This run uses the ASAP7 PDK with modified .lib files. The gates' delay, capacitance and power values were changed, so the results differ from those of the original ASAP7. The other PDK files (.lef, .gds, wire RC) are unchanged.

## config.mk

```make
export PLATFORM = asap7
export DESIGN_NAME = blut_sequencer
export DESIGN_NICKNAME = d
export VERILOG_FILES = /design/src/rtl/blut_pkg.sv /design/src/rtl/blut_arbiter.sv /design/src/rtl/blut_sequencer.sv
export SDC_FILE = /design/constraint.sdc
export NUM_CORES = 1
export LEC_CHECK = 0
export ABC_CLOCK_PERIOD_IN_PS = 440
export BUFFER_PORTS_ARGS = -buffer_cell BUFx4_ASAP7_75t_R
export CORE_ASPECT_RATIO = 1.75
export CORE_MARGIN = 0.5
export CORE_UTILIZATION = 40
export CORNER = WC
export CTS_BUF_LIST = BUFx2_ASAP7_75t_R
export CTS_CLUSTER_DIAMETER = 15
export DETAILED_ROUTE_END_ITERATION = 7
export GPL_TIMING_DRIVEN = 0
export PLACE_DENSITY = 0.7
export SETUP_SLACK_MARGIN = 20.0
export SLEW_MARGIN = 20
export SYNTH_ARGS = -nofsm -noshare
export SYNTH_HDL_FRONTEND = slang
export SYNTH_HIERARCHICAL = 1
export SYNTH_MINIMUM_KEEP_SIZE = 0
export SYNTH_SLANG_ARGS = --single-unit
export WC_NLDM_LIB_FILES = /design/modified/asap7sc7p5t_AO_RVT_SS_nldm_211120.lib /design/modified/asap7sc7p5t_INVBUF_RVT_SS_nldm_220122.lib /design/modified/asap7sc7p5t_OA_RVT_SS_nldm_211120.lib /design/modified/asap7sc7p5t_SIMPLE_RVT_SS_nldm_211120.lib /design/modified/asap7sc7p5t_SEQ_RVT_SS_nldm_220123.lib
```

## constraint.sdc

```tcl
# times in ps, capacitances in fF
create_clock -name clk -period 440 [get_ports clk]
set_input_delay 44 -clock clk [delete_from_list [all_inputs] [get_ports clk]]
set_output_delay 44 -clock clk [all_outputs]
set_load 3 [all_outputs]
```

## src/rtl/blut_pkg.sv

```systemverilog
// rtl/blut_pkg.sv - shared constants and types for the BLUT sequencer
package blut_pkg;

    localparam int NUM_ENTRIES = 32;
    localparam int IDX_W       = 5;
    localparam int ADDR_W      = 10;

    typedef enum logic [1:0] {IDLE, INIT, RUN} blut_seq_state_t;

    typedef enum {GNT_NONE, GNT_LK, GNT_CFG} blut_gnt_t;

endpackage

```

## src/rtl/blut_arbiter.sv

```systemverilog
// rtl/blut_arbiter.sv - lookup vs config-write grant with bounded write deferral
module blut_arbiter
    import blut_pkg::*;
#(
    parameter int MAX_DEFER = 4
) (
    input  logic      clk,
    input  logic      reset,
    input  logic      i_en,
    input  logic      i_lk_req,
    input  logic      i_cfg_valid,
    output blut_gnt_t o_gnt
);

    localparam int DEF_W = $clog2(MAX_DEFER + 1);

    logic [DEF_W-1:0] r_defer;
    logic             w_defer_full;

    assign w_defer_full = (r_defer == DEF_W'(MAX_DEFER));

    always_comb begin
        o_gnt = GNT_NONE;
        if (i_en) begin
            if (i_lk_req && i_cfg_valid) begin
                o_gnt = w_defer_full ? GNT_CFG : GNT_LK;
            end else if (i_lk_req) begin
                o_gnt = GNT_LK;
            end else if (i_cfg_valid) begin
                o_gnt = GNT_CFG;
            end
        end
    end

    // Counts only cycles where a waiting write actually lost to a lookup.
    always_ff @(posedge clk) begin
        if (reset || !i_en) begin
            r_defer <= '0;
        end else if (o_gnt == GNT_CFG || !i_cfg_valid) begin
            r_defer <= '0;
        end else if (o_gnt == GNT_LK) begin
            r_defer <= r_defer + 1'b1;
        end
    end

endmodule

```

## src/rtl/blut_sequencer.sv

```systemverilog
// rtl/blut_sequencer.sv - BLUT port owner: post-reset table init, then lookup/config arbitration
module blut_sequencer
    import blut_pkg::*;
#(
    parameter int MAX_DEFER = 4
) (
    input  logic              clk,
    input  logic              reset,
    input  logic              init_valid,
    input  logic [ADDR_W-1:0] init_target,
    output logic              init_ready,
    output logic              init_done,
    input  logic              lk_req,
    input  logic [IDX_W-1:0]  lk_index,
    output logic              lk_ready,
    output logic              lk_rsp_valid,
    output logic [ADDR_W-1:0] lk_target,
    input  logic              cfg_valid,
    input  logic [IDX_W-1:0]  cfg_index,
    input  logic [ADDR_W-1:0] cfg_target,
    output logic              cfg_ready,
    output logic [IDX_W-1:0]  blut_index,
    output logic [ADDR_W-1:0] blut_target_address,
    output logic              blut_write_enable,
    input  logic [ADDR_W-1:0] blut_branch_target
);

    blut_seq_state_t r_state;
    blut_seq_state_t w_next_state;
    blut_gnt_t       w_gnt;

    logic [IDX_W-1:0] r_init_cnt;
    logic [IDX_W-1:0] r_last_index;
    logic             r_lk_rsp_valid;
    logic             w_init_beat;
    logic             w_run;

    assign w_run       = (r_state == RUN);
    assign w_init_beat = (r_state == INIT) && init_valid;

    blut_arbiter #(
        .MAX_DEFER (MAX_DEFER)
    ) u_arbiter (
        .clk         (clk),
        .reset       (reset),
        .i_en        (w_run),
        .i_lk_req    (lk_req),
        .i_cfg_valid (cfg_valid),
        .o_gnt       (w_gnt)
    );

    always_ff @(posedge clk) begin
        if (reset) begin
            r_state <= IDLE;
        end else begin
            r_state <= w_next_state;
        end
    end

    always_comb begin
        w_next_state = r_state;
        case (r_state)
            IDLE:    w_next_state = INIT;
            INIT:    if (w_init_beat && r_init_cnt == IDX_W'(NUM_ENTRIES - 1)) w_next_state = RUN;
            RUN:     w_next_state = RUN;
            default: w_next_state = IDLE;
        endcase
    end

    // Index holds its previous value when nothing is granted, so the BLUT
    // output register keeps re-reading the same entry on idle cycles.
    always_comb begin
        init_ready          = (r_state == INIT);
        init_done           = w_run;
        lk_ready            = (w_gnt == GNT_LK);
        cfg_ready           = (w_gnt == GNT_CFG);
        blut_write_enable   = 1'b0;
        blut_index          = r_last_index;
        blut_target_address = '0;
        if (w_init_beat) begin
            blut_write_enable   = 1'b1;
            blut_index          = r_init_cnt;
            blut_target_address = init_target;
        end else if (w_gnt == GNT_CFG) begin
            blut_write_enable   = 1'b1;
            blut_index          = cfg_index;
            blut_target_address = cfg_target;
        end else if (w_gnt == GNT_LK) begin
            blut_index          = lk_index;
        end
    end

    always_ff @(posedge clk) begin
        if (reset) begin
            r_init_cnt     <= '0;
            r_last_index   <= '0;
            r_lk_rsp_valid <= 1'b0;
        end else begin
            if (w_init_beat) begin
                r_init_cnt <= r_init_cnt + 1'b1;
            end
            r_last_index   <= blut_index;
            r_lk_rsp_valid <= (w_gnt == GNT_LK);
        end
    end

    assign lk_rsp_valid = r_lk_rsp_valid;
    assign lk_target    = blut_branch_target;

endmodule

```

## asap7_excerpts/config.mk

```make
# Excerpt of asap7/config.mk
# The design's config.mk overrides what is set with ?=.
export DONT_USE_CELLS          = *x1p*_ASAP7* *xp*_ASAP7*
export DONT_USE_CELLS          += SDF* ICG*
export IO_PLACER_H             ?= M4
export IO_PLACER_V             ?= M5
export PLACE_DENSITY ?= 0.60
export MIN_ROUTING_LAYER       ?= M2
export MIN_CLK_ROUTING_LAYER   ?= M4
export MAX_ROUTING_LAYER       ?= M7
```

## asap7_excerpts/tech.lef

```lef
# Excerpt of asap7/lef/asap7_tech_1x_201209.lef
LAYER M2
  TYPE ROUTING ;
  DIRECTION HORIZONTAL ;
  WIDTH 0.018 ;
  PITCH 0.045 0.036 ;
END M2
LAYER M3
  TYPE ROUTING ;
  DIRECTION VERTICAL ;
  PITCH 0.036 ;
  WIDTH 0.018 ;
END M3
LAYER M4
  TYPE ROUTING ;
  DIRECTION HORIZONTAL ;
  PITCH 0.048 ;
  WIDTH 0.024 ;
END M4
LAYER M5
  TYPE ROUTING ;
  DIRECTION VERTICAL ;
  PITCH 0.048 ;
  WIDTH 0.024 ;
END M5
LAYER M6
  TYPE ROUTING ;
  DIRECTION HORIZONTAL ;
  PITCH 0.064 ;
  WIDTH 0.032 ;
END M6
LAYER M7
  TYPE ROUTING ;
  DIRECTION VERTICAL ;
  PITCH 0.064 ;
  WIDTH 0.032 ;
  TYPE ROUTING ;
  DIRECTION VERTICAL ;
END M7
# Excerpt of asap7/lef/asap7sc7p5t_28_R_1x_220121a.lef
SITE asap7sc7p5t
  CLASS CORE ;
  SIZE 0.054 BY 0.270 ;
END asap7sc7p5t
```

## asap7_excerpts/setRC.tcl

```tcl
# Excerpt of asap7/setRC.tcl
# kohm/um and fF/um, for estimates until the routed wires are extracted.
set_layer_rc -layer M2 -resistance 4.62311E-02 -capacitance 1.84542E-01
set_layer_rc -layer M3 -resistance 3.63251E-02 -capacitance 1.53955E-01
set_layer_rc -layer M4 -resistance 2.03083E-02 -capacitance 1.89434E-01
set_layer_rc -layer M5 -resistance 1.93005E-02 -capacitance 1.71593E-01
set_layer_rc -layer M6 -resistance 1.18619E-02 -capacitance 1.76146E-01
set_layer_rc -layer M7 -resistance 1.25311E-02 -capacitance 1.47030E-01
set_wire_rc -signal -resistance 3.23151E-02 -capacitance 1.73323E-01
set_wire_rc -clock -resistance 5.13971E-02 -capacitance 1.44549E-01
```

## asap7_excerpts/modified/cells.lib

```liberty
/* modified .lib (not the original values) */
/* An excerpt, not the whole library; the values are the modified ones that the flow read. It holds,
   for a selection of cell families, the type with the most total area after synthesis of the first
   run. It also covers part of the worst setup path after layout of the first run. Some of that
   path's arcs have their delay table, with only the index points near the path's slews and loads.
   Where several tables fit an arc's edges, the slowest sets its delay; tables that set no delay on
   this path are left out. The other tables are samples, cut to their first index points. Units and
   nominal conditions, the same in each file, are given once. Other cells, attributes and tables are
   omitted. */
/* /design/modified/asap7sc7p5t_AO_RVT_SS_nldm_211120.lib (modified) */
library (asap7sc7p5t_AO_RVT_SS_nldm_211120) {
  delay_model : table_lookup;
  capacitive_load_unit (1,ff);
  leakage_power_unit : "1pW";
  time_unit : "1ps";
  voltage_unit : "1V";
  input_threshold_pct_fall : 50;
  input_threshold_pct_rise : 50;
  nom_voltage : 0.63;
  output_threshold_pct_fall : 50;
  output_threshold_pct_rise : 50;
  slew_lower_threshold_pct_fall : 10;
  slew_lower_threshold_pct_rise : 10;
  slew_upper_threshold_pct_fall : 90;
  slew_upper_threshold_pct_rise : 90;
  lu_table_template (delay_template_7x7_x1) {
    variable_1 : input_net_transition;
    variable_2 : total_output_net_capacitance;
  }
  power_lut_template (power_template_7x7_x1) {
    variable_1 : input_transition_time;
    variable_2 : total_output_net_capacitance;
  }
  cell (AO32x1_ASAP7_75t_R) {
    area : 0.11664;
    leakage_power () {
      value : 1121.86;
    }
    pin (Y) {
      direction : output;
      function : "(A1 * A2 * A3) + (B1 * B2)";
      timing () {
        related_pin : "B2";
        timing_sense : positive_unate;
        timing_type : combinational;
        when : "(A1 * A2 * !A3 * B1)";
        cell_rise (delay_template_7x7_x1) {
          index_1 ("10, 20");
          index_2 ("0.72, 1.44");
          values ( \
            "39.1385, 46.1665", \
            "41.9971, 49.0332" \
          );
        }
      }
      internal_power () {
        related_pin : "B2";
        when : "(!A1 * !A2 * !A3 * B1)";
        rise_power (power_template_7x7_x1) {
          index_1 ("5, 10, 20");
          index_2 ("0.72, 1.44");
          values ( \
            "0.0739401, 0.0762216", \
            "0.0726798, 0.0750563", \
            "0.0709665, 0.0730871" \
          );
        }
      }
    }
    pin (A1) {
      direction : input;
      capacitance : 0.485657;
    }
    pin (A2) {
      direction : input;
      capacitance : 0.398168;
    }
    pin (A3) {
      direction : input;
      capacitance : 0.4484;
    }
    pin (B1) {
      direction : input;
      capacitance : 0.432008;
    }
    pin (B2) {
      direction : input;
      capacitance : 0.388018;
    }
  }
}
/* /design/modified/asap7sc7p5t_INVBUF_RVT_SS_nldm_220122.lib (modified) */
library (asap7sc7p5t_INVBUF_RVT_SS_nldm_211120) {
  lu_table_template (delay_template_7x7_x1) {
    variable_1 : input_net_transition;
    variable_2 : total_output_net_capacitance;
  }
  power_lut_template (power_template_7x7_x1) {
    variable_1 : input_transition_time;
    variable_2 : total_output_net_capacitance;
  }
  cell (BUFx2_ASAP7_75t_R) {
    area : 0.0729;
    leakage_power () {
      value : 1037.25;
    }
    pin (Y) {
      direction : output;
      function : "A";
      internal_power () {
        related_pin : "A";
        rise_power (power_template_7x7_x1) {
          index_1 ("5, 10, 20");
          index_2 ("1.44, 2.88");
          values ( \
            "0.14515, 0.151761", \
            "0.143143, 0.149533", \
            "0.138729, 0.144143" \
          );
        }
      }
    }
    pin (A) {
      direction : input;
      capacitance : 0.460915;
    }
  }
  cell (BUFx3_ASAP7_75t_R) {
    area : 0.08748;
    pin (Y) {
      direction : output;
      function : "A";
      timing () {
        related_pin : "A";
        timing_sense : positive_unate;
        timing_type : combinational;
        cell_rise (delay_template_7x7_x1) {
          index_1 ("20, 40, 80");
          index_2 ("1.44, 2.88");
          values ( \
            "24.7002, 28.0982", \
            "30.8022, 34.2393", \
            "39.6309, 43.2097" \
          );
        }
      }
    }
    pin (A) {
      direction : input;
      capacitance : 0.534813;
    }
  }
  cell (INVx1_ASAP7_75t_R) {
    area : 0.04374;
    leakage_power () {
      value : 636.442;
    }
    pin (Y) {
      direction : output;
      function : "!A";
    }
    pin (A) {
      direction : input;
      capacitance : 0.665581;
    }
  }
  cell (INVx4_ASAP7_75t_R) {
    area : 0.08748;
    pin (Y) {
      direction : output;
      function : "!A";
      timing () {
        related_pin : "A";
        timing_sense : negative_unate;
        timing_type : combinational;
        cell_fall (delay_template_7x7_x1) {
          index_1 ("5, 10, 20");
          index_2 ("2.88, 5.76");
          values ( \
            "6.4762, 9.44269", \
            "8.03457, 11.0331", \
            "10.7087, 14.1713" \
          );
        }
      }
    }
    pin (A) {
      direction : input;
      capacitance : 2.49658;
    }
  }
}
/* /design/modified/asap7sc7p5t_OA_RVT_SS_nldm_211120.lib (modified) */
library (asap7sc7p5t_OA_RVT_SS_nldm_211120) {
  lu_table_template (delay_template_7x7_x1) {
    variable_1 : input_net_transition;
    variable_2 : total_output_net_capacitance;
  }
  cell (OA211x2_ASAP7_75t_R) {
    area : 0.11664;
    pin (Y) {
      direction : output;
      function : "(A1 * B * C) + (A2 * B * C)";
      timing () {
        related_pin : "A1";
        timing_sense : positive_unate;
        timing_type : combinational;
        cell_rise (delay_template_7x7_x1) {
          index_1 ("10, 20, 40, 80");
          index_2 ("1.44, 2.88, 5.76");
          values ( \
            "45.889, 53.504, 66.2976", \
            "49.3538, 56.9909, 69.7622", \
            "56.7895, 64.3456, 77.1096", \
            "69.5184, 77.2063, 89.9998" \
          );
        }
      }
    }
    pin (A1) {
      direction : input;
      capacitance : 0.438942;
    }
    pin (A2) {
      direction : input;
      capacitance : 0.466961;
    }
    pin (B) {
      direction : input;
      capacitance : 0.353994;
    }
    pin (C) {
      direction : input;
      capacitance : 0.363901;
    }
  }
  cell (OAI21x1_ASAP7_75t_R) {
    area : 0.11664;
    leakage_power () {
      value : 1832.84;
    }
    pin (Y) {
      direction : output;
      function : "(!A1 * !A2) + (!B)";
    }
    pin (A1) {
      direction : input;
      capacitance : 0.997393;
    }
    pin (A2) {
      direction : input;
      capacitance : 0.848136;
    }
    pin (B) {
      direction : input;
      capacitance : 1.13253;
    }
  }
}
/* /design/modified/asap7sc7p5t_SIMPLE_RVT_SS_nldm_211120.lib (modified) */
library (asap7sc7p5t_SIMPLE_RVT_SS_nldm_211120) {
  lu_table_template (delay_template_7x7_x1) {
    variable_1 : input_net_transition;
    variable_2 : total_output_net_capacitance;
  }
  cell (AND2x2_ASAP7_75t_R) {
    area : 0.08748;
    leakage_power () {
      value : 2552.06;
    }
    pin (Y) {
      direction : output;
      function : "(A * B)";
    }
    pin (A) {
      direction : input;
      capacitance : 0.425121;
    }
    pin (B) {
      direction : input;
      capacitance : 0.465869;
    }
  }
  cell (AND3x1_ASAP7_75t_R) {
    area : 0.08748;
    pin (Y) {
      direction : output;
      function : "(A * B * C)";
      timing () {
        related_pin : "C";
        timing_sense : positive_unate;
        timing_type : combinational;
        cell_rise (delay_template_7x7_x1) {
          index_1 ("20, 40");
          index_2 ("0.72, 1.44");
          values ( \
            "41.2042, 47.6613", \
            "45.3572, 51.8394" \
          );
        }
      }
    }
    pin (A) {
      direction : input;
      capacitance : 0.521235;
    }
    pin (B) {
      direction : input;
      capacitance : 0.485576;
    }
    pin (C) {
      direction : input;
      capacitance : 0.484826;
    }
  }
  cell (NAND2x1_ASAP7_75t_R) {
    area : 0.08748;
    leakage_power () {
      value : 907.711;
    }
    pin (Y) {
      direction : output;
      function : "(!A) + (!B)";
      timing () {
        related_pin : "A";
        timing_sense : negative_unate;
        timing_type : combinational;
        cell_rise (delay_template_7x7_x1) {
          index_1 ("5, 10, 20");
          index_2 ("0.72, 1.44, 2.88");
          values ( \
            "12.5298, 16.5029, 24.2816", \
            "13.9062, 17.9133, 25.7243", \
            "16.8674, 20.8503, 28.6615" \
          );
        }
      }
    }
    pin (A) {
      direction : input;
      capacitance : 0.869405;
    }
    pin (B) {
      direction : input;
      capacitance : 0.868977;
    }
  }
  cell (NOR2x1_ASAP7_75t_R) {
    area : 0.08748;
    leakage_power () {
      value : 852.094;
    }
    pin (Y) {
      direction : output;
      function : "(!A * !B)";
      timing () {
        related_pin : "B";
        timing_sense : negative_unate;
        timing_type : combinational;
        cell_rise (delay_template_7x7_x1) {
          index_1 ("20, 40, 80");
          index_2 ("1.44, 2.88");
          values ( \
            "15.7229, 22.6596", \
            "19.8778, 27.3506", \
            "25.0065, 35.1219" \
          );
        }
      }
    }
    pin (A) {
      direction : input;
      capacitance : 0.82738;
    }
    pin (B) {
      direction : input;
      capacitance : 0.840976;
    }
  }
  cell (OR4x1_ASAP7_75t_R) {
    area : 0.10206;
    leakage_power () {
      value : 774.713;
    }
    pin (Y) {
      direction : output;
      function : "(A) + (B) + (C) + (D)";
      timing () {
        related_pin : "A";
        timing_sense : positive_unate;
        timing_type : combinational;
        cell_fall (delay_template_7x7_x1) {
          index_1 ("5, 10, 20, 40");
          index_2 ("0.72, 1.44");
          values ( \
            "46.6769, 52.5656", \
            "47.1134, 52.993", \
            "48.7037, 54.5665", \
            "53.2322, 59.0856" \
          );
        }
      }
    }
    pin (A) {
      direction : input;
      capacitance : 0.48197;
    }
    pin (B) {
      direction : input;
      capacitance : 0.443596;
    }
    pin (C) {
      direction : input;
      capacitance : 0.440092;
    }
    pin (D) {
      direction : input;
      capacitance : 0.456703;
    }
  }
  cell (TIELOx1_ASAP7_75t_R) {
    area : 0.04374;
    leakage_power () {
      value : 1.82332;
    }
    pin (L) {
      direction : output;
      function : "0";
    }
  }
  cell (XOR2x2_ASAP7_75t_R) {
    area : 0.16038;
    leakage_power () {
      value : 3489.02;
    }
    pin (Y) {
      direction : output;
      function : "(A * !B) + (!A * B)";
      timing () {
        related_pin : "A";
        timing_sense : positive_unate;
        timing_type : combinational;
        when : "!B";
        cell_rise (delay_template_7x7_x1) {
          index_1 ("5, 10, 20");
          index_2 ("1.44, 2.88, 5.76");
          values ( \
            "34.0164, 40.3038, 51.137", \
            "35.5164, 41.7903, 52.6158", \
            "38.1002, 44.3739, 55.182" \
          );
        }
      }
    }
    pin (A) {
      direction : input;
      capacitance : 0.931981;
    }
    pin (B) {
      direction : input;
      capacitance : 0.991272;
    }
  }
}
/* /design/modified/asap7sc7p5t_SEQ_RVT_SS_nldm_220123.lib (modified) */
library (asap7sc7p5t_SEQ_RVT_SS_nldm_220123) {
  lu_table_template (delay_template_7x7) {
    variable_1 : input_net_transition;
    variable_2 : total_output_net_capacitance;
  }
  power_lut_template (passive_power_template_7x1) {
    variable_1 : input_transition_time;
  }
  cell (DFFHQNx1_ASAP7_75t_R) {
    area : 0.2916;
    leakage_power () {
      value : 3683.44;
    }
    pin (QN) {
      direction : output;
      function : "IQN";
      timing () {
        related_pin : "CLK";
        timing_sense : non_unate;
        timing_type : rising_edge;
        cell_fall (delay_template_7x7) {
          index_1 ("10, 20, 40");
          index_2 ("0.72, 1.44, 2.88");
          values ( \
            "60.1428, 67.2011, 78.3284", \
            "63.2188, 70.2771, 81.3963", \
            "69.0256, 76.0805, 87.2023" \
          );
        }
      }
    }
    pin (CLK) {
      direction : input;
      capacitance : 0.379642;
      internal_power () {
        when : "(!D * !QN)";
        fall_power (passive_power_template_7x1) {
          index_1 ("5, 10, 20");
          values ( \
            "0.297859, 0.296471, 0.293767" \
          );
        }
      }
    }
    pin (D) {
      direction : input;
      capacitance : 0.446017;
    }
    ff (IQN,IQNN) {
      clocked_on : "CLK";
      next_state : "!D";
    }
  }
}
```

The following results are with the modified .lib, not the original.
The excerpt's cells in the synthesized netlist of the first run
Cells by type: DFFHQNx1 (number 16, area of all instances 4.666 um^2); BUFx2 (number 56, area of all instances 4.082 um^2); AO32x1 (number 10, area of all instances 1.166 um^2); OR4x1 (number 11, area of all instances 1.123 um^2); AND2x2 (number 10, area of all instances 0.875 um^2); INVx1 (number 19, area of all instances 0.831 um^2); OAI21x1 (number 7, area of all instances 0.816 um^2); NOR2x1 (number 8, area of all instances 0.700 um^2); XOR2x2 (number 4, area of all instances 0.642 um^2); NAND2x1 (number 6, area of all instances 0.525 um^2); AND3x1 (number 5, area of all instances 0.437 um^2); OA211x2 (number 3, area of all instances 0.350 um^2); TIELOx1 (number 1, area of all instances 0.044 um^2); types not in the excerpt (15) (number 38, area of all instances 4.447 um^2); all cells (number 194, area of all instances 20.704 um^2).

Slew, load and delay along the final worst setup path of the first run
Loads are pin plus wire capacitance. Wire resistance can move a delay away from a plain table lookup.

Path kind: reg2out. Clock arrival at the launching flip-flop: 56.2 ps.

Arc by arc: DFFHQNx1 (arc CLK -> QN, edge in and out rise -> fall, wire delay to the input 0.0 ps, input transition 37.6 ps, output load 1.38 fF, cell delay 74.8 ps); INVx1 (arc A -> Y, edge in and out fall -> rise, wire delay to the input 0.1 ps, input transition 33.2 ps, output load 1.11 fF, cell delay 18.3 ps); AND3x1 (arc C -> Y, edge in and out rise -> rise, wire delay to the input 0.1 ps, input transition 21.4 ps, output load 1.25 fF, cell delay 46.2 ps); OA211x2 (arc A1 -> Y, edge in and out rise -> rise, wire delay to the input 0.1 ps, input transition 30.2 ps, output load 1.11 fF, cell delay 51.4 ps); BUFx6f (arc A -> Y, edge in and out rise -> rise, wire delay to the input 0.1 ps, input transition 23.3 ps, output load 2.56 fF, cell delay 24.3 ps); INVx4 (arc A -> Y, edge in and out rise -> fall, wire delay to the input 0.2 ps, input transition 11.4 ps, output load 2.20 fF, cell delay 7.6 ps); OR4x1 (arc A -> Y, edge in and out fall -> fall, wire delay to the input 0.1 ps, input transition 7.2 ps, output load 0.69 fF, cell delay 46.6 ps); OR4x1 (arc A -> Y, edge in and out fall -> fall, wire delay to the input 0.1 ps, input transition 20.1 ps, output load 1.32 fF, cell delay 53.5 ps); NOR2x1 (arc B -> Y, edge in and out fall -> rise, wire delay to the input 0.2 ps, input transition 26.7 ps, output load 2.84 fF, cell delay 24.0 ps); BUFx6f (arc A -> Y, edge in and out rise -> rise, wire delay to the input 0.2 ps, input transition 36.5 ps, output load 3.02 fF, cell delay 28.7 ps); AO32x1 (arc B2 -> Y, edge in and out rise -> rise, wire delay to the input 0.4 ps, input transition 13.1 ps, output load 0.70 fF, cell delay 39.8 ps); BUFx3 (arc A -> Y, edge in and out rise -> rise, wire delay to the input 0.1 ps, input transition 23.9 ps, output load 1.03 fF, cell delay 24.9 ps); BUFx6f (arc A -> Y, edge in and out rise -> rise, wire delay to the input 0.0 ps, input transition 10.8 ps, output load 3.40 fF, cell delay 21.2 ps).

Arrival time: 519.4 ps. Required time: 396.0 ps. Setup slack: -123.4 ps.

The following results are with the modified .lib, not the original.
==> results.toml, run 1 <==
[status]
status = "finished with violations"
violations = "setup timing"

[die]
rows = 35
die_area_sq_um = 67.71
fp.dieW_um = 6.438
ios = 76
core-area_sq_um = 50.52
die_y_um = 10.52
start_util_pct = 40.98

[setup_path]
critPathMaxFanout = 5
reg2reg_to = "lk_rsp_valid$_SDFF_PP0_"
endpoint = "blut_target_address[2]"
cp_common_cell = "BUFx6f"
crit_buf_inv = 6
cp.arrival_ps = 519
reg2reg_slack_ps = -5
startpoint_type = "register"
r2r_start = "r_state[0]$_SDFFE_PP0P_"
worst_path_max_delay_cell = "DFFHQNx1"
path_delay_family = "simple AND/OR/NAND/NOR gates"
slowest_delay_ps = 75
r2r_cells = 11
path_depth = 12
startpoint = "u_arbiter/r_defer[2]$_SDFFE_PP0P_"
worstSetupPathType = "register to output port"
cp.required_ps = 396
cp-end-kind = "output port"
cp_cell_sequence = "INVx1 -> AND3x1 -> OA211x2 -> BUFx6f -> INVx4 -> OR4x1 -> OR4x1 -> NOR2x1 -> BUFx6f -> AO32x1 -> BUFx3 -> BUFx6f"

[hold_path]
hold_path.class = "input port to register"

[flow_run]
maxCapViolCount = 0

[final_layout]
post-route-util_pct = 67.82
area_growth_pct = 65.49
layout_common_cells = "48 x BUFx2, 48 x BUFx4, 30 x TIELOx1"
postLayoutCellArea_sq_um = 34.26
drive_gt1_share_pct = 58.06
final_nets = 356
n_antenna_cell = 0

[pwr]
power_w = 0.00006768
ir_worst_vdd_mv = 1.082
power_density_mw_per_mm2 = 1975
leakage_nw = 429.5

[yosys]
synth_top_area_cell = "DFFHQNx1"
synthTopCellsByArea = "DFFHQNx1 23%, BUFx2 20%, AO32x1 5.6%"
ys_ff_latch = 16
netlist_area_sq_um = 20.70
synth_top_cell_area_share_pct = 22.54
yosysWarnings = 33
netlist_instances = 194
ys_seq_area_share_pct = 22.54
postSynthAreaPerCell_sq_um = 0.1067
yosysUniqueCellTypes = 28

[sta]
period_needed_ps = 563.4
fin_skew_ps = 3.722
hold_viol_final = 0
max_freq_mhz = 1775
setup_violations = 19
rsz0062_at_grt = "true"
fin_crit_sh_pct = 128.0
worstMarginPinSlew_ps = 73.95
slew_headroom_pct = 76.89
tns_ps = -1941
slew_violations = 0
fin_ws_ps = -123.4

[global_routing]
track_usage_pct = 8.630
grt_max_degree = 11
overflow = 0
grt_pass1_wl_um = 766
grt_pass1_vias = 1982

[place]
placed_area_sq_um = 31.20
hpwl_um = 373.7
portBuffers = 65
place_congestion = 0.5709

[clock_tree]
cts_root_buffer = "BUFx2"
clockBufferDepth = 2
cts-htree-levels = 1
hold_buffers = 0
cts_sinks = 16
cts.clk_slew.worst_paths_ps = 38
worstSkewPairLatency_ps = 56
cts_buffers = 3
cts_tree = "built"

[routing]
drtIter0Drc = 23
detail-route-antenna-nets = 0
drt_wl_total_um = 449
first_pass_iters = 3
vias_per_cell = 5.089
drc = 0
wire_per_inst_um = 1.182
vias = 1934
synthesized netlist by cell type:
cell type	number
OR2x2	4
AND3x2	1
OR3x1	3
AND3x1	5
AO32x1	10
AND5x1	1
AOI21x1	1
AND2x2	10
OR5x1	7
BUFx6f	3
OAI21x1	7
AO21x1	4
AND4x1	1
NAND2x1	6
OAI22x1	4
BUFx2	56
OA21x2	2
XNOR2x2	1
OR4x1	11
AO221x1	1
DFFHQNx1	16
TIELOx1	1
AO22x1	4
INVx1	19
NOR2x1	8
AO222x2	1
OA211x2	3
XOR2x2	4
worst reg2reg max path, stage by stage, from the launching register on:
cell and delay, ps:
DFFHQNx1 84, AND2x4 42, OA211x2 66, BUFx6f 28
INVx4 9, BUFx3 20, NAND2x1 20, OR3x1 45
OR4x1 58, BUFx3 30, BUFx3 23, NOR2x1 10
where the power goes:
part	leakage [nW]	switching (W)	internal [W]
Clock	1.87	0.00000980	0.00000608
Combinational	380	0.0000101	0.0000181
Sequential	48.0	0.000000564	0.0000226
metrics by stage:
| stage | worst slack [ps] | instances | hold slack [ps] |
|---|---|---|---|
| global placement | -76.50 | 358 | 70.25 |
| finish | -123.4 | 380 | 4.318 |
| detailed placement | -78.78 | 358 | 70.34 |
| CTS | -135.3 | 377 | 1.519 |
| floorplan | -29.54 | 223 | 38.22 |
| global route | -144.8 | 380 | 1.046 |
layer usage:
metal  global-route usage (%)  wire length (um)  up-vias
M7                          0                 0        -
M6                          0                 0        0
M5                      3.307                19        0
M4                      3.973                42       34
M3                      20.31               250      115
M2                      13.69               136      951
M1                          -                 -      834
state kept, by name (all words and copies together), names as in the netlist:
register           count
r_init_cnt             5
r_last_index           5
u_arbiter/r_defer      3
r_state                2
lk_rsp_valid           1
how the worst min path moves through the flow:
stage / slack [ps] / to / cells past startpoint / start
after floorplan: 38 / lk_rsp_valid$_SDFF_PP0_ / 1 / reset
after global placement: 70 / lk_rsp_valid$_SDFF_PP0_ / 2 / reset
after detailed placement: 70 / lk_rsp_valid$_SDFF_PP0_ / 2 / reset
after CTS: 2 / lk_rsp_valid$_SDFF_PP0_ / 2 / reset
after global routing: 1 / lk_rsp_valid$_SDFF_PP0_ / 2 / reset
final: 4 / lk_rsp_valid$_SDFF_PP0_ / 2 / reset
repair_timing:
action | in CTS | in global routing
endpoints found under the setup margin | 23 | 24
gates resized for setup | 46 | 4
gates cloned | 1 | 0
setup buffers | 14 | 4
pin swaps | 22 | 16
cells by family (layout without fill, tap and decap cells):
kind of cell,Yosys count,in the layout,synth area share (%)
DFF,16,16,22.54
other,1,30,0.2113
xor gates and xnor gates,5,5,3.873
and+or+nand+nor,57,57,26.13
buffers and inverters,78,165,25.85
AOI/OAI and AO/OA,37,37,21.41
final cells by class:
type	instances	area, sq um
multi-input combinational	99	10.99
buffer	59	4.739
clock buffer	3	0.2187
timing repair buffer	83	9.302
tie	30	1.312
clock inverter	1	0.04374
sequential	16	4.666
fill	313	16.26
tap	70	2.041
inverter	19	0.9477
(Power assumes the default switching activity.)
==> run 2, diff against run 1 <==
--- a/config.mk
+++ b/config.mk
@@ -5,7 +5,7 @@
 export SDC_FILE = /design/constraint.sdc
 export NUM_CORES = 1
 export LEC_CHECK = 0
-export ABC_CLOCK_PERIOD_IN_PS = 440
+export ABC_CLOCK_PERIOD_IN_PS = 453
 export BUFFER_PORTS_ARGS = -buffer_cell BUFx4_ASAP7_75t_R
 export CORE_ASPECT_RATIO = 1.75
 export CORE_MARGIN = 0.5
==> constraint.sdc (replaced) <==
# times in ps, capacitances in fF
create_clock -name clk -period 453 [get_ports clk]
set_input_delay 45.3 -clock clk [delete_from_list [all_inputs] [get_ports clk]]
set_output_delay 45.3 -clock clk [all_outputs]
set_load 3 [all_outputs]
The following results are with the modified .lib, not the original.
==> run 2 against run 1 <==
The flow still finishes with violations (setup timing). Final cell count down 1.8%. Highest routed layer unchanged. Final area down 2.4%. Register-to-register slack improved by 9 ps. Via count down 0.78%. Combinational power decreased by 4%.
==> results.toml, run 2 (synthesis results as in run 1) <==
[die]
core-area_sq_um = 50.52
fp.dieW_um = 6.438
die_area_sq_um = 67.71
start_util_pct = 40.98
die_y_um = 10.52
ios = 76
rows = 35

[place]
place_congestion = 0.5364
portBuffers = 65
placed_area_sq_um = 31.19
hpwl_um = 368.8
pre_cts_ws_ps = -67.07

[global_routing]
track_usage_pct = 8.266
grt_pass1_vias = 1958
grt_max_degree = 11
overflow = 0
grt_pass1_wl_um = 737

[clock_tree]
cts-htree-levels = 1
cts_sinks = 16
cts.clk_slew.worst_paths_ps = 35
cts_root_buffer = "BUFx2"
clockBufferDepth = 2
cts_tree = "built"
cts_buffers = 3
worstSkewPairLatency_ps = 55

[routing]
wl_m3_um = 243
wire_per_inst_um = 1.209
vias_per_cell = 5.145
route.m4.wl_um = 33
drt_wl_total_um = 451
vias = 1919
detail-route-antenna-nets = 0
first_pass_iters = 3
drc = 0
maxUsedRoutingLayer = "M5"
drtIter0Drc = 31
drt-m2-wl_um = 137

[pwr]
power_density_mw_per_mm2 = 1924
power_frac_seq_pct = 35.1
ir_worst_vdd_mv = 0.8064
leakage_nw = 414.9
pwr-share-comb_pct = 42.6
p_sw_w = 0.00001895
switching_share_pct = 29.47
power_w = 0.00006432
clkPwrFrac_pct = 22.3
power.internal_w = 0.00004495

[sta]
fin_ws_ps = -107.3
tns_ps = -1543
slew_violations = 0
hold_viol_final = 0
rsz0062_at_grt = "true"
period_needed_ps = 560.3
setup_violations = 18
slew_headroom_pct = 76.15
max_freq_mhz = 1785
worstMarginPinSlew_ps = 76.32
fin_skew_ps = 4.529
fin_crit_sh_pct = 123.7

[final_layout]
postLayoutCellArea_sq_um = 33.43
fill_cells = 302
multi_input_area_sq_um = 10.99
regArea_sq_um = 4.666
post-route-util_pct = 66.18
area_growth_pct = 61.48
n_antenna_cell = 0
final_nets = 350
drive_gt1_share_pct = 57.10
layout_common_cells = "48 x BUFx2, 48 x BUFx4, 30 x TIELOx1"
reg_top3 = "r_init_cnt: 5 flops, r_last_index: 5 flops, u_arbiter/r_defer: 3 flops"

[setup_path]
cp.required_ps = 408
cp-end-kind = "output port"
cp.arrival_ps = 515
worstSetupPathType = "register to output port"
critPathMaxFanout = 5
startpoint_type = "register"

[status]
violations = "setup timing"
status = "finished with violations"

[hold_path]
hold_path.class = "input port to register"

[flow_run]
maxCapViolCount = 0
run 2: repair_timing:
item	CTS	global route
setup buffers	11	0
pin swaps	28	22
endpoints found under the setup margin	19	23
endpoints found under the hold margin	0	0
hold buffers	0	0
gates resized for setup	41	1
gates cloned	1	0
run 2: layout make-up:
| cell class | instances | area share, % |
|---|---|---|
| plain buffers | 59 | 14.17 |
| clock buffers | 3 | 0.6542 |
| inverters | 19 | 2.747 |
| multi-input cells | 99 | 32.88 |
| flip-flops and latches | 16 | 13.96 |
| well taps | 70 | 6.106 |
| tie cells | 30 | 3.925 |
| repair buffers | 77 | 25.56 |
run 2: worst max-delay path: stages (launching register included):
cell,delay [ps]
DFFHQNx1,75
INVx1,18
AND3x1,45
OA211x2,50
BUFx6f,24
INVx4,8
OR4x1,47
OR4x1,52
NOR2x1,21
BUFx3,32
AO32x1,41
BUFx3,25
BUFx6f,21
run 2: power by group through the flow:
stage                     sequential (W)  combinational, W  clock [W]
after floorplan                0.0000234         0.0000145          0
after global placement         0.0000234         0.0000259          0
after detailed placement       0.0000234         0.0000259          0
after CTS                      0.0000226         0.0000272  0.0000145
after global routing           0.0000226         0.0000286  0.0000154
final                          0.0000226         0.0000274  0.0000144
run 2: per-stage QoR:
stage	cells	hold WS, ps
3_5_place_dp	358	71.10
3_3_place_gp	358	70.76
5_1_grt	373	3.428
2_1_floorplan	223	39.40
4_1_cts	373	5.508
6_report	373	5.331
run 2: metal layers:
layer / GRT usage (%) / vias up
M1: - / 821
M2: 14.38 / 941
M3: 18.68 / 109
M4: 2.235 / 48
M5: 4.409 / 0
M6: 0 / 0
M7: 0 / -
run 2: worst paths after layout:
kind | endpoint | slack, ps | depth (start not counted) | startpoint
worst max-delay path | blut_target_address[2] | -107 | 12 | u_arbiter/r_defer[2]$_SDFFE_PP0P_
worst min-delay path | lk_rsp_valid$_SDFF_PP0_ | 5 | 2 | reset
worst max register to register | r_last_index[0]$_SDFF_PP0_ | 4 | 10 | u_arbiter/r_defer[2]$_SDFFE_PP0P_
worst min register to register | r_last_index[2]$_SDFF_PP0_ | 99 | 2 | r_last_index[2]$_SDFF_PP0_
==> run 3, diff against run 2 <==
--- a/config.mk
+++ b/config.mk
@@ -5,7 +5,7 @@
 export SDC_FILE = /design/constraint.sdc
 export NUM_CORES = 1
 export LEC_CHECK = 0
-export ABC_CLOCK_PERIOD_IN_PS = 453
+export ABC_CLOCK_PERIOD_IN_PS = 510
 export BUFFER_PORTS_ARGS = -buffer_cell BUFx4_ASAP7_75t_R
 export CORE_ASPECT_RATIO = 1.75
 export CORE_MARGIN = 0.5
==> constraint.sdc (replaced) <==
# times in ps, capacitances in fF
create_clock -name clk -period 510 [get_ports clk]
set_input_delay 51 -clock clk [delete_from_list [all_inputs] [get_ports clk]]
set_output_delay 51 -clock clk [all_outputs]
set_load 3 [all_outputs]
The following results are with the modified .lib, not the original.
==> run 3 against run 2 <==
The flow still finishes with violations (setup timing). Register-to-register slack improved by 53 ps. Sequential share of layout area about the same. Final area increased by 0.13%. Clock-buffer cell count unchanged. Via count decreased by 3.1%. First-iteration DRC count increased by 3.2%. Die area unchanged. Clock power decreased by 12%. Final cell count unchanged. Critical path depth unchanged. Sequential power decreased by 11%.
==> results.toml, run 3 (synthesis results as in run 1) <==
[status]
status = "finished with violations"
violations = "setup timing"

[setup_path]
path_delay_family = "simple AND/OR/NAND/NOR gates"
cp.required_ps = 459
crit_buf_inv = 6
startpoint_type = "register"
slowest_delay_ps = 74
cp_cell_sequence = "INVx1 -> AND3x1 -> OA211x2 -> BUFx6f -> INVx4 -> OR4x1 -> OR4x1 -> NOR2x1 -> BUFx3 -> AO32x1 -> BUFx3 -> BUFx6f"
cp-end-kind = "output port"
worstSetupPathType = "register to output port"
critPathMaxFanout = 5
worst_path_max_delay_cell = "DFFHQNx1"
cp.arrival_ps = 515

[global_routing]
grt_max_degree = 11
grt_pass1_wl_um = 728
overflow = 0
track_usage_pct = 8.293
grt_pass1_vias = 1876

[routing]
vias_per_cell = 4.984
drc = 0
wire_per_inst_um = 1.190
vias = 1859
drtIter0Drc = 32
route.m4.wl_um = 37
drt_wl_total_um = 444
drt-m2-wl_um = 131
wl_m3_um = 235
detail-route-antenna-nets = 0
first_pass_iters = 3

[sta]
rsz0062_at_grt = "true"
hold_viol_final = 0
slew_headroom_pct = 75.32
fin_ws_ps = -55.93
period_needed_ps = 565.9
setup_violations = 16
whs_ps = 11.11
tns_ps = -678.8
fin_crit_sh_pct = 111.0
fin_skew_ps = 4.241
slew_violations = 0
max_freq_mhz = 1767
worstMarginPinSlew_ps = 78.96

[hold_path]
hold_path.class = "input port to register"

[clock_tree]
cts.clk_slew.worst_paths_ps = 34
cts_buffers = 3
cts_sinks = 16
cts-htree-levels = 1
worstSkewPairLatency_ps = 55
cts_root_buffer = "BUFx2"
hold_buffers = 0
clockBufferDepth = 2
cts_tree = "built"

[place]
place_congestion = 0.5439
hpwl_um = 374.2
pre_cts_ws_ps = -25.68
placed_area_sq_um = 31.08
portBuffers = 65

[die]
fp.dieW_um = 6.438
die_area_sq_um = 67.71
core-area_sq_um = 50.52
rows = 35
ios = 76
die_y_um = 10.52
start_util_pct = 40.98

[final_layout]
drive_gt1_share_pct = 55.78
postLayoutCellArea_sq_um = 33.48
n_antenna_cell = 0
post-route-util_pct = 66.26
layout_common_cells = "48 x BUFx2, 48 x BUFx4, 30 x TIELOx1"
reg_top3 = "r_init_cnt: 5 flops, r_last_index: 5 flops, u_arbiter/r_defer: 3 flops"
final_nets = 350
area_growth_pct = 61.69

[pwr]
ir_worst_vdd_mv = 0.8604
power_density_mw_per_mm2 = 1702
leakage_nw = 413.5

[flow_run]
maxCapViolCount = 0
==> run 3: cell types whose count changed in the layout (fill, tap and decap cells not counted) <==
| cell | before | now |
|---|---|---|
| INVx3 | 1 | 0 |
| AO21x2 | 4 | 0 |
| BUFx12f | 0 | 1 |
| BUFx6f | 23 | 22 |
| AO21x1 | 0 | 4 |
| INVx2 | 1 | 2 |
==> run 3: where the power goes <==
part / total [W] / switching (W) / internal (W) / leakage (nW)
combinational: 0.0000242 / 0.00000863 / 0.0000152 / 364
clock: 0.0000126 / 0.00000758 / 0.00000503 / 1.56
sequential: 0.0000201 / 0.000000503 / 0.0000196 / 48.0
==> run 3: worst paths after layout <==
check,from,end,slack [ps],depth (start not counted)
max,u_arbiter/r_defer[2]$_SDFFE_PP0P_,blut_target_address[1],-56,12
min,reset,lk_rsp_valid$_SDFF_PP0_,11,2
max reg2reg,u_arbiter/r_defer[2]$_SDFFE_PP0P_,r_last_index[0]$_SDFF_PP0_,57,10
min reg2reg,r_last_index[2]$_SDFF_PP0_,r_last_index[2]$_SDFF_PP0_,100,2
==> run 3: metrics by stage <==
stage	cells	power, W
global route	373	0.00005893
floorplan	223	0.00003362
global placement	358	0.00004386
detailed placement	358	0.00004385
finish	373	0.00005696
CTS	372	0.00005707
==> run 3: metal layers <==
layer	vias to the layer above	GRT usage (%)	share of wire [%]
M1	821	-	-
M7	-	0	0
M5	0	4.715	9.0
M2	879	13.80	30
M3	113	18.68	53
M4	46	2.731	8.3
M6	0	0	0
==> run 3: final cells by class <==
type	count	area (sq um)
Fill cell	324	17.04
Multi-Input combinational cell	99	10.94
Timing Repair Buffer	78	8.748
Sequential cell	16	4.666
Buffer	58	4.651
Tap cell	70	2.041
Tie cell	30	1.312
Inverter	19	0.9040
Clock buffer	3	0.2187
==> run 3: timing repair <==
action / 4_1_cts / 5_1_grt
setup buffers: 11 / 1
cloned: 1 / 0
gates resized for setup: 40 / 3
setup endpoints to repair: 17 / 18
pin swaps: 29 / 0
